==> src/rtl/uart_prog_loader.sv <==
// ----------------------------------------------------------------------------
// uart_prog_loader
//
// Serial program loader for the minisys 32 CPU. An 8N1 UART receiver feeds a
// frame parser that assembles 32-bit little-endian words and writes them into
// instruction or data memory through a single-word write port. The CPU is
// held in reset for the whole duration of a load.
//
// Frame: 0x5A, target (0 = imem, 1 = dmem), length LSB, length MSB (N words),
//        4*N payload bytes (each word LSB first) [, checksum byte].
//
// Optional feature: define LOADER_CHECKSUM_EN to require a trailing XOR
// checksum byte over the payload. Without it the load completes right after
// the last word is written.
//
// Parameters:
//   CLK_FREQ    clock frequency in Hz
//   BAUD        UART bit rate (bit period = CLK_FREQ/BAUD clocks)
//   ADDR_WIDTH  word-address width of the memory write port
//
// Ports:
//   clk         system clock, rising edge
//   rst         asynchronous active-low reset
//   uart_rx     serial input, asynchronous, idle high
//   prog_we     one-cycle word write strobe
//   prog_sel    write target: 0 = instruction memory, 1 = data memory
//   prog_addr   word address of the current write
//   prog_wdata  word being written
//   cpu_hold    high while a load is in progress (drives CPU reset)
//   done        sticky: last load completed successfully
//   err         sticky: last load aborted
// ----------------------------------------------------------------------------
module uart_prog_loader #(
    parameter int CLK_FREQ   = 100000000,
    parameter int BAUD       = 115200,
    parameter int ADDR_WIDTH = 14
) (
    input  logic                  clk,
    input  logic                  rst,
    input  logic                  uart_rx,
    output logic                  prog_we,
    output logic                  prog_sel,
    output logic [ADDR_WIDTH-1:0] prog_addr,
    output logic [31:0]           prog_wdata,
    output logic                  cpu_hold,
    output logic                  done,
    output logic                  err
);

    localparam int DIV   = CLK_FREQ / BAUD;
    localparam int HALF  = DIV / 2;
    localparam int CNT_W = (DIV > 1) ? $clog2(DIV) : 1;
    localparam logic [CNT_W-1:0] CNT_FULL = CNT_W'(DIV - 1);
    localparam logic [CNT_W-1:0] CNT_HALF = CNT_W'((HALF > 0) ? (HALF - 1) : 0);

    // ------------------------------------------------------------------------
    // RX front end
    // ------------------------------------------------------------------------
    typedef enum logic [1:0] {
        RX_IDLE,
        RX_START,
        RX_DATA,
        RX_STOP
    } rx_state_t;

    rx_state_t        rx_state;
    rx_state_t        rx_next;
    logic             rx_meta;
    logic             rx_sync;
    logic             rx_prev;
    logic [CNT_W-1:0] rx_cnt;
    logic [2:0]       rx_bit;
    logic [7:0]       rx_shift;
    logic             rx_half_tick;
    logic             rx_bit_tick;
    logic             rx_stop_tick;

    logic             byte_valid;
    logic [7:0]       byte_data;
    logic             frame_err;

    // Two-flop synchronizer plus one extra stage for falling-edge detection.
    // All stages reset high so the idle line never looks like a start bit.
    always_ff @(posedge clk or negedge rst) begin
        if (!rst) begin
            rx_meta <= 1'b1;
            rx_sync <= 1'b1;
            rx_prev <= 1'b1;
        end else begin
            rx_meta <= uart_rx;
            rx_sync <= rx_meta;
            rx_prev <= rx_sync;
        end
    end

    always_ff @(posedge clk or negedge rst) begin
        if (!rst) begin
            rx_state <= RX_IDLE;
        end else begin
            rx_state <= rx_next;
        end
    end

    // A start bit that is high again at its midpoint is a glitch, not a byte.
    always_comb begin
        rx_next = rx_state;
        case (rx_state)
            RX_IDLE: begin
                if (rx_prev && !rx_sync) begin
                    rx_next = RX_START;
                end
            end
            RX_START: begin
                if (rx_half_tick) begin
                    rx_next = rx_sync ? RX_IDLE : RX_DATA;
                end
            end
            RX_DATA: begin
                if (rx_bit_tick && (rx_bit == 3'd7)) begin
                    rx_next = RX_STOP;
                end
            end
            RX_STOP: begin
                if (rx_stop_tick) begin
                    rx_next = RX_IDLE;
                end
            end
            default: rx_next = RX_IDLE;
        endcase
    end

    always_comb begin
        rx_half_tick = (rx_state == RX_START) && (rx_cnt == CNT_HALF);
        rx_bit_tick  = (rx_state == RX_DATA)  && (rx_cnt == CNT_FULL);
        rx_stop_tick = (rx_state == RX_STOP)  && (rx_cnt == CNT_FULL);
    end

    // The bit counter restarts at the start-bit midpoint, so every later
    // full-period wrap lands in the middle of a data or stop bit.
    always_ff @(posedge clk or negedge rst) begin
        if (!rst) begin
            rx_cnt     <= '0;
            rx_bit     <= 3'd0;
            rx_shift   <= 8'h00;
            byte_valid <= 1'b0;
            byte_data  <= 8'h00;
            frame_err  <= 1'b0;
        end else begin
            byte_valid <= 1'b0;
            frame_err  <= 1'b0;
            if (rx_state == RX_IDLE || rx_half_tick || rx_cnt == CNT_FULL) begin
                rx_cnt <= '0;
            end else begin
                rx_cnt <= rx_cnt + CNT_W'(1);
            end
            if (rx_state == RX_START) begin
                rx_bit <= 3'd0;
            end
            if (rx_bit_tick) begin
                rx_shift <= {rx_sync, rx_shift[7:1]};
                rx_bit   <= rx_bit + 3'd1;
            end
            if (rx_stop_tick) begin
                if (rx_sync) begin
                    byte_valid <= 1'b1;
                    byte_data  <= rx_shift;
                end else begin
                    frame_err <= 1'b1;
                end
            end
        end
    end

    // ------------------------------------------------------------------------
    // Frame parser
    // ------------------------------------------------------------------------
    typedef enum logic [2:0] {
        ST_IDLE,
        ST_TARGET,
        ST_LEN0,
        ST_LEN1,
        ST_DATA,
        ST_CSUM,
        ST_DONE,
        ST_ERR
    } state_t;

`ifdef LOADER_CHECKSUM_EN
    localparam state_t AFTER_PAYLOAD = ST_CSUM;
    logic [7:0] csum;
`else
    localparam state_t AFTER_PAYLOAD = ST_DONE;
`endif

    state_t      state;
    state_t      state_next;
    logic [7:0]  len_lo;
    logic [15:0] words_left;
    logic [1:0]  byte_idx;
    logic [23:0] word_buf;

    logic sync_hit;
    logic data_byte;
    logic word_complete;
    logic payload_end;
    logic len_zero;

    always_ff @(posedge clk or negedge rst) begin
        if (!rst) begin
            state <= ST_IDLE;
        end else begin
            state <= state_next;
        end
    end

    // A framing error anywhere inside a frame aborts it; in IDLE it is noise.
    // Payload completion is detected on the write cycle itself, so the exit
    // happens one cycle after the final prog_we.
    always_comb begin
        state_next = state;
        case (state)
            ST_IDLE: begin
                if (sync_hit) begin
                    state_next = ST_TARGET;
                end
            end
            ST_TARGET: begin
                if (frame_err) begin
                    state_next = ST_ERR;
                end else if (byte_valid) begin
                    state_next = (byte_data[7:1] == 7'd0) ? ST_LEN0 : ST_ERR;
                end
            end
            ST_LEN0: begin
                if (frame_err) begin
                    state_next = ST_ERR;
                end else if (byte_valid) begin
                    state_next = ST_LEN1;
                end
            end
            ST_LEN1: begin
                if (frame_err) begin
                    state_next = ST_ERR;
                end else if (byte_valid) begin
                    state_next = len_zero ? AFTER_PAYLOAD : ST_DATA;
                end
            end
            ST_DATA: begin
                if (frame_err) begin
                    state_next = ST_ERR;
                end else if (payload_end) begin
                    state_next = AFTER_PAYLOAD;
                end
            end
`ifdef LOADER_CHECKSUM_EN
            ST_CSUM: begin
                if (frame_err) begin
                    state_next = ST_ERR;
                end else if (byte_valid) begin
                    state_next = (byte_data == csum) ? ST_DONE : ST_ERR;
                end
            end
`endif
            ST_DONE: state_next = ST_IDLE;
            ST_ERR:  state_next = ST_IDLE;
            default: state_next = ST_IDLE;
        endcase
    end

    always_comb begin
        sync_hit      = (state == ST_IDLE) && byte_valid && (byte_data == 8'h5A);
        data_byte     = (state == ST_DATA) && byte_valid;
        word_complete = data_byte && (byte_idx == 2'd3);
        payload_end   = (state == ST_DATA) && prog_we && (words_left == 16'd0);
        len_zero      = ({byte_data, len_lo} == 16'd0);
    end

    // prog_addr advances the cycle after each strobe so address and data are
    // both stable while prog_we is high.
    always_ff @(posedge clk or negedge rst) begin
        if (!rst) begin
            prog_we    <= 1'b0;
            prog_sel   <= 1'b0;
            prog_addr  <= '0;
            prog_wdata <= 32'h0;
            cpu_hold   <= 1'b0;
            done       <= 1'b0;
            err        <= 1'b0;
            len_lo     <= 8'h00;
            words_left <= 16'd0;
            byte_idx   <= 2'd0;
            word_buf   <= 24'h0;
`ifdef LOADER_CHECKSUM_EN
            csum       <= 8'h00;
`endif
        end else begin
            prog_we <= 1'b0;
            if (prog_we) begin
                prog_addr <= prog_addr + ADDR_WIDTH'(1);
            end
            if (sync_hit) begin
                cpu_hold  <= 1'b1;
                done      <= 1'b0;
                err       <= 1'b0;
                prog_addr <= '0;
                byte_idx  <= 2'd0;
`ifdef LOADER_CHECKSUM_EN
                csum      <= 8'h00;
`endif
            end
            if (state == ST_TARGET && byte_valid && byte_data[7:1] == 7'd0) begin
                prog_sel <= byte_data[0];
            end
            if (state == ST_LEN0 && byte_valid) begin
                len_lo <= byte_data;
            end
            if (state == ST_LEN1 && byte_valid) begin
                words_left <= {byte_data, len_lo};
            end
            if (data_byte) begin
                byte_idx <= byte_idx + 2'd1;
`ifdef LOADER_CHECKSUM_EN
                csum     <= csum ^ byte_data;
`endif
                case (byte_idx)
                    2'd0:    word_buf[7:0]   <= byte_data;
                    2'd1:    word_buf[15:8]  <= byte_data;
                    2'd2:    word_buf[23:16] <= byte_data;
                    default: word_buf        <= word_buf;
                endcase
            end
            if (word_complete) begin
                prog_wdata <= {byte_data, word_buf};
                prog_we    <= 1'b1;
                words_left <= words_left - 16'd1;
            end
            if (state == ST_DONE) begin
                done     <= 1'b1;
                cpu_hold <= 1'b0;
            end
            if (state == ST_ERR) begin
                err      <= 1'b1;
                cpu_hold <= 1'b0;
            end
        end
    end

endmodule

==> config.mk <==
export PLATFORM = asap7
export DESIGN_NAME = uart_prog_loader
export DESIGN_NICKNAME = d
export VERILOG_FILES = /design/src/rtl/uart_prog_loader.sv
export SDC_FILE = /design/constraint.sdc
export NUM_CORES = 1
export LEC_CHECK = 0
export BUFFER_PORTS_ARGS = -buffer_cell BUFx3_ASAP7_75t_R
export CAP_MARGIN = 25
export CORE_MARGIN = 3
export CORE_UTILIZATION = 65
export CORNER = TC
export DETAILED_ROUTE_END_ITERATION = 8
export GPL_TIMING_DRIVEN = 0
export HOLD_SLACK_MARGIN = 10.0
export PLACE_DENSITY = 0.87
export SLEW_MARGIN = 20
export SYNTH_ARGS = -nofsm -noshare
export SYNTH_HDL_FRONTEND = slang
export SYNTH_SLANG_ARGS = --single-unit
==> constraint.sdc <==
# times in ps, capacitances in fF
create_clock -name clk -period 818 [get_ports clk]
set_input_delay 163.6 -clock clk [delete_from_list [all_inputs] [get_ports clk]]
set_output_delay 163.6 -clock clk [all_outputs]
set_load 3 [all_outputs]
Word level (Yosys, flattened, before mapping) --
Cells that the tools add are included.
Cells by class: reductions and logical operators 37, add/subtract/negate cells 5, bitwise gates (word level) 0, eq/ne operators 25, mux-type cells 38, multiply operators 0, magnitude comparators 0, divide/modulo/power cells 0, shift operators 0
Operators by type and width (number):
- $mux 3 | 12
- $logic_not 16->1 | 2
- $mux 16 | 2
- $mux 14 | 2
- $mux 2 | 8
- $sub 16x1->16 const B | 1
- $logic_and 1x1->1 | 15
- $pmux 3 s5 | 1
- $add 14x1->14 const B | 1
- $eq 3x3->1 const B | 4
- $ne 3x3->1 const B | 4
- $reduce_bool 2->1 | 6
- $mux 1 | 11
- $add 10x1->10 const B | 1
- $eq 10x10->1 const B | 1
- $eq 10x9->1 const B | 1
- $mux 10 | 1
- $ne 2x2->1 const B | 5
- $eq 2x2->1 const B | 4
- $eq 8x7->1 const B | 1
- $pmux 2 s4 | 1
- $reduce_and 2->1 | 4
- $logic_not 7->1 | 1
- $eq 3x2->1 const B | 2
- 11 further kinds | 14
Word-level totals: logic and storage cells 129, ROM bits 0, memories kept 0, output and inout port bits 51, flip-flop bits (word level) 140, latch bits 0, bits in writable memories 0

Longest topological paths before layout --
Gate-level depths: netlist of the first run.
word-level depth 6, gate-level depth with buffers 8, depth with buffers taken out 6

Worst setup path before layout of the first run --
Ideal clock, no wire load.
path kind flip-flop to flip-flop, from register state[2], to register word_buf[22], data arrival time 289.9 ps, stages on the path, launching flop included 8, period minus slack after synthesis 308.7 ps, path buffers 3, library setup time 18.9 ps, slack 509.3 ps, cells stage by stage DFFASRHQNx1 BUFx2 OR5x1 OR2x2 BUFx2 BUFx2 NAND2x1 OA21x2
On the way: word-level cells in the longest chain between the ends 3
RTL lines:
- start, declared | line 195 | state_t state;
- start signal, assigned | line 212 | state <= state_next;
- $eq 3x3->1 | line 272 | data_byte = (state == ST_DATA) && byte_valid;
- $logic_and 1x1->1 | line 272
- $reduce_and 2->1 (no line)
- end signal, assigned | line 328 | 2'd2: word_buf[23:16] <= byte_data;
- end signal, assigned | line 329 | default: word_buf <= word_buf;
- end, declared | line 200 | logic [23:0] word_buf;
No other way between the ends. A chain may end at the register's enable or synchronous reset.

Final worst setup path of the first run --
from register prog_we, to output port prog_we
RTL lines:
- start, declared | line 41 | output logic prog_we,
- start signal, assigned | line 282 | prog_we <= 1'b0;
- start signal, assigned | line 297 | prog_we <= 1'b0;
- start signal, assigned | line 334 | prog_we <= 1'b1;
No word-level cell between the ends.

==> results of run 1 <==
==> cell usage after synthesis, types with 4 or more instances <==
cell         count  share of area
DFFASRHQNx1    140           0.53
INVx1          103          0.045
OR3x1           16          0.014
OR5x1           10          0.012
AND4x1          14          0.014
AND5x1          11          0.013
OAI21x1          9          0.010
AO21x1          31          0.027
XNOR2x2          4         0.0064
AO221x1          5         0.0072
AO32x1          12          0.014
NAND2x1         67          0.058
OA21x2          53          0.054
BUFx2           29          0.021
AND2x2          56          0.049
NOR2x1          11         0.0095
OR2x2           13          0.011
AND3x1          26          0.023
OR4x1           11          0.011
AOI21x1         43          0.050
==> power by group <==
group	internal (W)	total (W)	switching [W]
registers	0.000119	0.000125	0.00000592
clock network	0.000107	0.000191	0.0000846
logic	0.0000103	0.0000276	0.0000172
==> flip-flops by register name (all words and copies together) (netlist names), 2 cells and up <==
signal and flops:
state 3, rx_bit 3, byte_idx 2, rx_state 2, prog_addr 14, words_left 16
len_lo 8, byte_data 8, word_buf 24, rx_cnt 10, prog_wdata 32, rx_shift 8
==> layer usage <==
| metal | track usage | vias to the layer above | wire [um] |
|---|---|---|---|
| M4 | 0.0240 | 60 | 228 |
| M3 | 0.154 | 535 | 1060 |
| M2 | 0.149 | 3844 | 647 |
| M7 | 0 | - | 0 |
| M6 | 0 | 0 | 0 |
| M5 | 0.0145 | 0 | 33 |
| M1 | - | 2575 | - |
==> critical path: cells and delay by family, from the launching register on <==
family                 cells  cell delay (ps)
buffers and inverters      3               94
flip-flops                 1               76
==> final timing paths <==
| check | endpoint | start | depth (start not counted) |
|---|---|---|---|
| min in group asynchronous | prog_addr[8] | rst | 1 |
| min reg2reg | rx_sync | rx_meta | 1 |
| max | prog_we | prog_we | 3 |
| max in group asynchronous | prog_wdata[3] | rst | 3 |
| min | rx_sync | rx_meta | 1 |
| max reg2reg | state[1] | byte_data[0] | 7 |
==> cells by family after synthesis <==
family	after synthesis	share of synthesized area
XOR/XNOR	6	0.00953
buffers and inverters	138	0.0734
other	1	0.000433
flip-flops	140	0.526
AO/OA/AOI/OAI	162	0.174
AND/OR/NAND/NOR	237	0.216
==> cell type report <==
type | instances | area share
Tap cell | 90 | 0.0218
Sequential cell | 140 | 0.442
Multi-Input combinational cell | 405 | 0.336
Timing Repair Buffer | 55 | 0.0461
Clock inverter | 12 | 0.00874
Tie cell | 140 | 0.0510
Inverter | 104 | 0.0380
Buffer | 34 | 0.0237
Clock buffer | 20 | 0.0329
==> metrics by stage <==
stage,worst slack (ps),area (um^2),total power [W]
after global placement,420,114,0.000153
after CTS,400,120,0.000344
after detailed placement,479,115,0.000155
after global routing,390,120,0.000353
after floorplan,509,107,0.000148
final,398,120,0.000344
==> metrics.md, run 1 <==
| Metric | Value |
|---|---|
| Status | `finished clean` |
| Detail Placement HPWL | `1.46 mm` |
| Clock latency on the worst-skew pair | `85 ps` |
| Fin Setup TNS | `0 ps` |
| Bufs on Longest Clock Path | `2` |
| GRT Resource Usage Total | `0.0706` |
| Fmax | `2380 MHz` |
| Drt first pass iters | `4` |
| RSZ-0062 raised after global routing | `false` |
| Cell Rows | `45` |
| Post-Synthesis Cells | `684` |
| P&R area growth vs syn | `19.1%` |
| VDD IR max | `1.14 mV` |
| DRT antenna net count | `0` |
| Initial core utilization | `0.669` |
| Crit end category | `output pin` |
| CP max-delay cell | `DFFASRHQNx1` |
| Crit path time final | `420 ps` |
| Clk_skew | `6.30 ps` |
| Routed len/inst | `1.97 um` |
| Leakage Power | `104 nW` |
| Setup Crit Path Kind | `reg -> out` |
| CP cell instances | `INVx1, BUFx2, BUFx3` |
| Vias per cell | `7.01` |
| Setup violations, final | `0` |
| Filler cell count | `654` |
| Post-CTS Setup Repair Bufs | `0` |
| FF+latch area | `53.1 um^2` |
| Sequential fraction of the synthesis area | `0.526` |
| Area of the multi-input gates | `40.4 um^2` |
| # diodes | `0` |
| Total number of vias | `7014` |
| Synth async-reset ratio | `1.00` |
| Die Height | `18.5 um` |
| Post-synthesis cell area | `101 um^2` |
| Mapped Avg Cell Area | `0.148 um^2` |
| GPL Wtd Cong | `0.568` |
| Slew at the pin closest to its max-slew limit | `112 ps` |
| Total wire length | `1.97 mm` |
| Root Driver | `BUFx4` |
| Peak per-stage delay on the critical path | `76 ps` |
| Share of the core filled with cells | `0.796` |
| Final nets | `900` |
| Cell Count Post-Placement | `968` |
| CTS H-tree lvls | `4` |
| Final period utilization | `0.513` |
| Post-synth top flop | `DFFASRHQNx1` |
| CP startpoint kind | `register` |
| # hold bufs at CTS | `0` |
| CTS resizes | `0` |
| Layout cell share with drive strength beyond 1 | `0.281` |
| Largest net degree at the start of global routing | `50` |
| Clock-pin slew on the worst setup and hold paths | `16 ps` |
| Synth unique cells | `33` |
| Worst Path Required | `654 ps` |
| CP Max Fanout | `10` |
| Ys Warns | `1` |
| #FFs+latches synth | `140` |
| Maxcap violations | `0` |
| Reg2Reg Setup Slack | `471 ps` |
| Total CTS buffers | `17` |
| Full die area | `341 um^2` |
| Number of remaining DRC errors | `0` |
| Port Buffers | `53` |
| Initial DRC count | `183` |
| GRT Residual Overflow | `0` |
| Worst EP arrival | `256 ps` |
| Post-Layout Cell Count | `1000` |
| Max_slew headroom | `0.652` |
| Endpoints failing hold | `0` |
| First-pass GRT wire length | `3.19 mm` |
| Hold_ws | `48.2 ps` |
| Fin. max-slew vios | `0` |
| Hold WC Path Type | `reg -> reg` |
| I/O pins | `54` |
| Core Area | `151 um^2` |
| PD cells | `2860 mW/mm^2` |
| CTS tree | `built` |
| Vias in the first global route | `6511` |
| CTS Sinks | `140` |
| Commonest cells after routing, fill and taps aside | `DFFASRHQNx1 (140), TIEHIx1 (140), INVx1 (103)` |
| Die Wd | `18.5 um` |
No activity file was read; power rests on OpenSTA's default activity.
==> run 2, diff against run 1 <==
CORE_UTILIZATION = 61   (was 65)
PLACE_DENSITY = 0.82   (was 0.87)
clock period = 390 ps   (was 818 ps; I/O delays follow)
==> run 2 against run 1 <==
  * Sequential share of layout area shrank 0.21 points
  * Critical path depth grew 4
  * Clock-buffer cell count up 4
  * Final cell count up 0.40%
  * Utilization down 3.7 points
  * Cell area increased by 0.49%
  * Sequential cell count is the same
  * Die area rose by 4.4%
  * Via count increased by 0.50%
  * First-iteration DRC count up 6.0%
  * Critical endpoint is now state[1]
  * Largest cell class unchanged
==> metrics.md, run 2 (synthesized netlist as in run 1, its figures left out) <==
| Metric | Value |
|---|---|
| Maxcap violations | `0 (unchanged)` |
| Crit path max-delay family | `simple AND/OR/NAND/NOR gates (was buffers and inverters)` |
| Port Buffers | `53 (unchanged)` |
| M2 GRT Util | `0.147 (was 0.149)` |
| Full die area | `356 um^2 (was 341 um^2)` |
| P&R area growth vs syn | `19.6% (was 19.1%)` |
| Final WS setup | `42.9 ps (was 398 ps)` |
| Endpoints failing hold | `0 (unchanged)` |
| Total number of vias | `7049 (was 7014)` |
| VDD IR max | `2.66 mV (was 1.14 mV)` |
| Total CTS buffers | `17 (unchanged)` |
| Worst Path Required | `466 ps (was 654 ps)` |
| GRT Residual Overflow | `0 (unchanged)` |
| Sw Ratio | `0.291 (was 0.313)` |
| # diodes | `0 (unchanged)` |
| Fin Setup TNS | `0 ps (unchanged)` |
| GRT Resource Usage Total | `0.0676 (was 0.0706)` |
| Routed len/inst | `1.97 um (about the same)` |
| Status | `finished clean (unchanged)` |
| Fin. max-slew vios | `0 (unchanged)` |
| DRT antenna net count | `0 (unchanged)` |
| Overall Power | `0.000744 W (was 0.000344 W)` |
| Setup violations, final | `0 (unchanged)` |
| CP Max Fanout | `10 (unchanged)` |
| Detail Placement HPWL | `1.45 mm (was 1.46 mm)` |
| Net Switching | `0.000217 W (was 0.000108 W)` |
| Power share of the combinational group | `0.079 (was 0.080)` |
| Design area | `121 um^2 (was 120 um^2)` |
| CP max-delay cell | `DFFASRHQNx1 (unchanged)` |
| CP cell instances | `INVx1, OR5x1, OR5x1, BUFx6f, BUFx12f, AO32x1, AO22x2 (was INVx1, BUFx2, BUFx3)` |
| Final period utilization | `0.890` |
| Cell Rows | `46 (was 45)` |
| First-pass GRT wire length | `3.22 mm (was 3.19 mm)` |
| GPL Wtd Cong | `0.568 (about the same)` |
| I/O pins | `54 (unchanged)` |
| Max_slew headroom | `0.721 (was 0.652)` |
| Clock-pin slew on the worst setup and hold paths | `15 ps (was 16 ps)` |
| Total wire length | `1.98 mm (was 1.97 mm)` |
| CTS resizes | `0 (unchanged)` |
| Layout cell share with drive strength beyond 1 | `0.283 (was 0.281)` |
| Worst EP arrival | `423 ps (was 256 ps)` |
| Root Driver | `BUFx4 (unchanged)` |
| Reg2Reg Setup Slack | `43 ps (was 471 ps)` |
| Hold WC Path Type | `in -> async (was reg -> reg)` |
| Post-Layout Cell Count | `1004 (was 1000)` |
| Post-Place Setup Slack | `51.2 ps (was 479 ps)` |
| Setup Crit Path Kind | `reg -> reg (was reg -> out)` |
| Worst path bufs/invs | `3 (unchanged)` |
| Commonest cells after routing, fill and taps aside | `DFFASRHQNx1 (140), TIEHIx1 (140), INVx1 (103) (unchanged)` |
| Final nets | `903 (was 900)` |
| Global routing usage on M4 | `0.0241 (was 0.0240)` |
| Part of the power in the clock network | `0.569 (was 0.556)` |
| Drt first pass iters | `4 (unchanged)` |
| Grt peak-use layer | `M2 (was M3)` |
| Crit path time final | `347 ps` |
| Vias per cell | `7.02 (was 7.01)` |
| GR Layer Usage M3 | `0.142 (was 0.154)` |
| Fmax | `2880 MHz` |
| Max FFs per register | `32 (unchanged)` |
| Clock latency on the worst-skew pair | `85 ps (about the same)` |
| Placed inst area | `115 um^2 (about the same)` |
| Int Pwr | `0.000527 W (was 0.000236 W)` |
| PD cells | `6160 mW/mm^2 (was 2860 mW/mm^2)` |
| Vias in the first global route | `6420 (was 6511)` |
| CTS tree | `built (unchanged)` |
| Initial core utilization | `0.635 (was 0.669)` |
| Bufs on Longest Clock Path | `2 (unchanged)` |
| CTS Sinks | `140 (unchanged)` |
| Most flops, register | `prog_wdata (unchanged)` |
| Core Area | `159 um^2 (was 151 um^2)` |
| Cell Count Post-Placement | `970 (was 968)` |
| Top flop regs | `prog_wdata (32), word_buf (24), words_left (16) (unchanged)` |
| CP startpoint kind | `register (unchanged)` |
| CTS H-tree lvls | `4 (unchanged)` |
| Number of remaining DRC errors | `0 (unchanged)` |
| Initial DRC count | `194 (was 183)` |
| Die Height | `18.9 um (was 18.5 um)` |
| Die Wd | `18.9 um (was 18.5 um)` |
| Slew at the pin closest to its max-slew limit | `89.3 ps (was 112 ps)` |
| Largest net degree at the start of global routing | `58 (was 50)` |
| Crit end category | `register (was output pin)` |
| Leakage Power | `105 nW (was 104 nW)` |
| Most frequent CP cell | `OR5x1` |
| Register share of total power | `0.353 (was 0.364)` |
| Clk_skew | `6.34 ps (was 6.30 ps)` |
| RSZ-0062 raised after global routing | `false (unchanged)` |
| Peak per-stage delay on the critical path | `88 ps (was 76 ps)` |
==> run 2: cell types whose count changed in the layout (fill, tap and decap cells not counted), sizes merged <==
cell / previous run / this run
BUF: 109 / 116
INV: 116 / 111
==> run 2: stage by stage <==
| stage | utilization | hold WS [ps] |
|---|---|---|
| after detailed placement | 0.725 | 48.8 |
| after global routing | 0.760 | 12.9 |
| after global placement | 0.719 | 47.5 |
| after CTS | 0.760 | 16.5 |
| after floorplan | - | 46.6 |
| final | 0.760 | 15.5 |
==> run 2: timing repair <==
item,4_1_cts,5_1_grt
endpoints found under the hold margin,38,0
hold buffers,3,0
setup buffers,0,0
==> run 2: power groups by stage <==
stage	sequential, W	combinational [W]	clock [W]
2_1_floorplan	0.000266	0.0000429	0
3_3_place_gp	0.000268	0.0000529	0
3_5_place_dp	0.000268	0.0000574	0
4_1_cts	0.000262	0.0000580	0.000426
5_1_grt	0.000263	0.0000620	0.000441
6_report	0.000262	0.0000584	0.000423
==> run 2: final cells by class <==
| class | count | area, um^2 |
|---|---|---|
| inverter | 104 | 4.56 |
| sequential | 140 | 53.1 |
| tap | 92 | 2.68 |
| clock buffer | 24 | 4.71 |
| fill | 751 | 38.2 |
| tie | 140 | 6.12 |
| timing repair buffer | 58 | 5.76 |
| multi-input combinational | 405 | 40.4 |
| clock inverter | 7 | 0.598 |
| buffer | 34 | 2.84 |
==> run 2: metal layers <==
layer	vias to the layer above	wire length, um
M2	3890	693
M6	0	0
M5	0	40
M4	72	203
M1	2580	-
M3	507	1040
M7	-	0
==> run 2: path summary, 6_finish.rpt <==
kind	startpoint	to	depth (start not counted)
max in group asynchronous	rst	rx_prev	4
worst max register to register	byte_data[0]	state[1]	7
min in group clk	uart_rx	rx_meta	3
worst min register to register	rx_meta	rx_sync	1
worst max-delay path	byte_data[0]	state[1]	7
worst min-delay path	rst	prog_wdata[13]	2
==> run 2: worst reg2reg max path: cells and delay by family (launching register included) <==
family / cells / stage delay (ps)
and+or+nand+nor: 2 / 104
AOI/OAI and AO/OA: 2 / 57
DFF: 1 / 88
buffers and inverters: 3 / 90
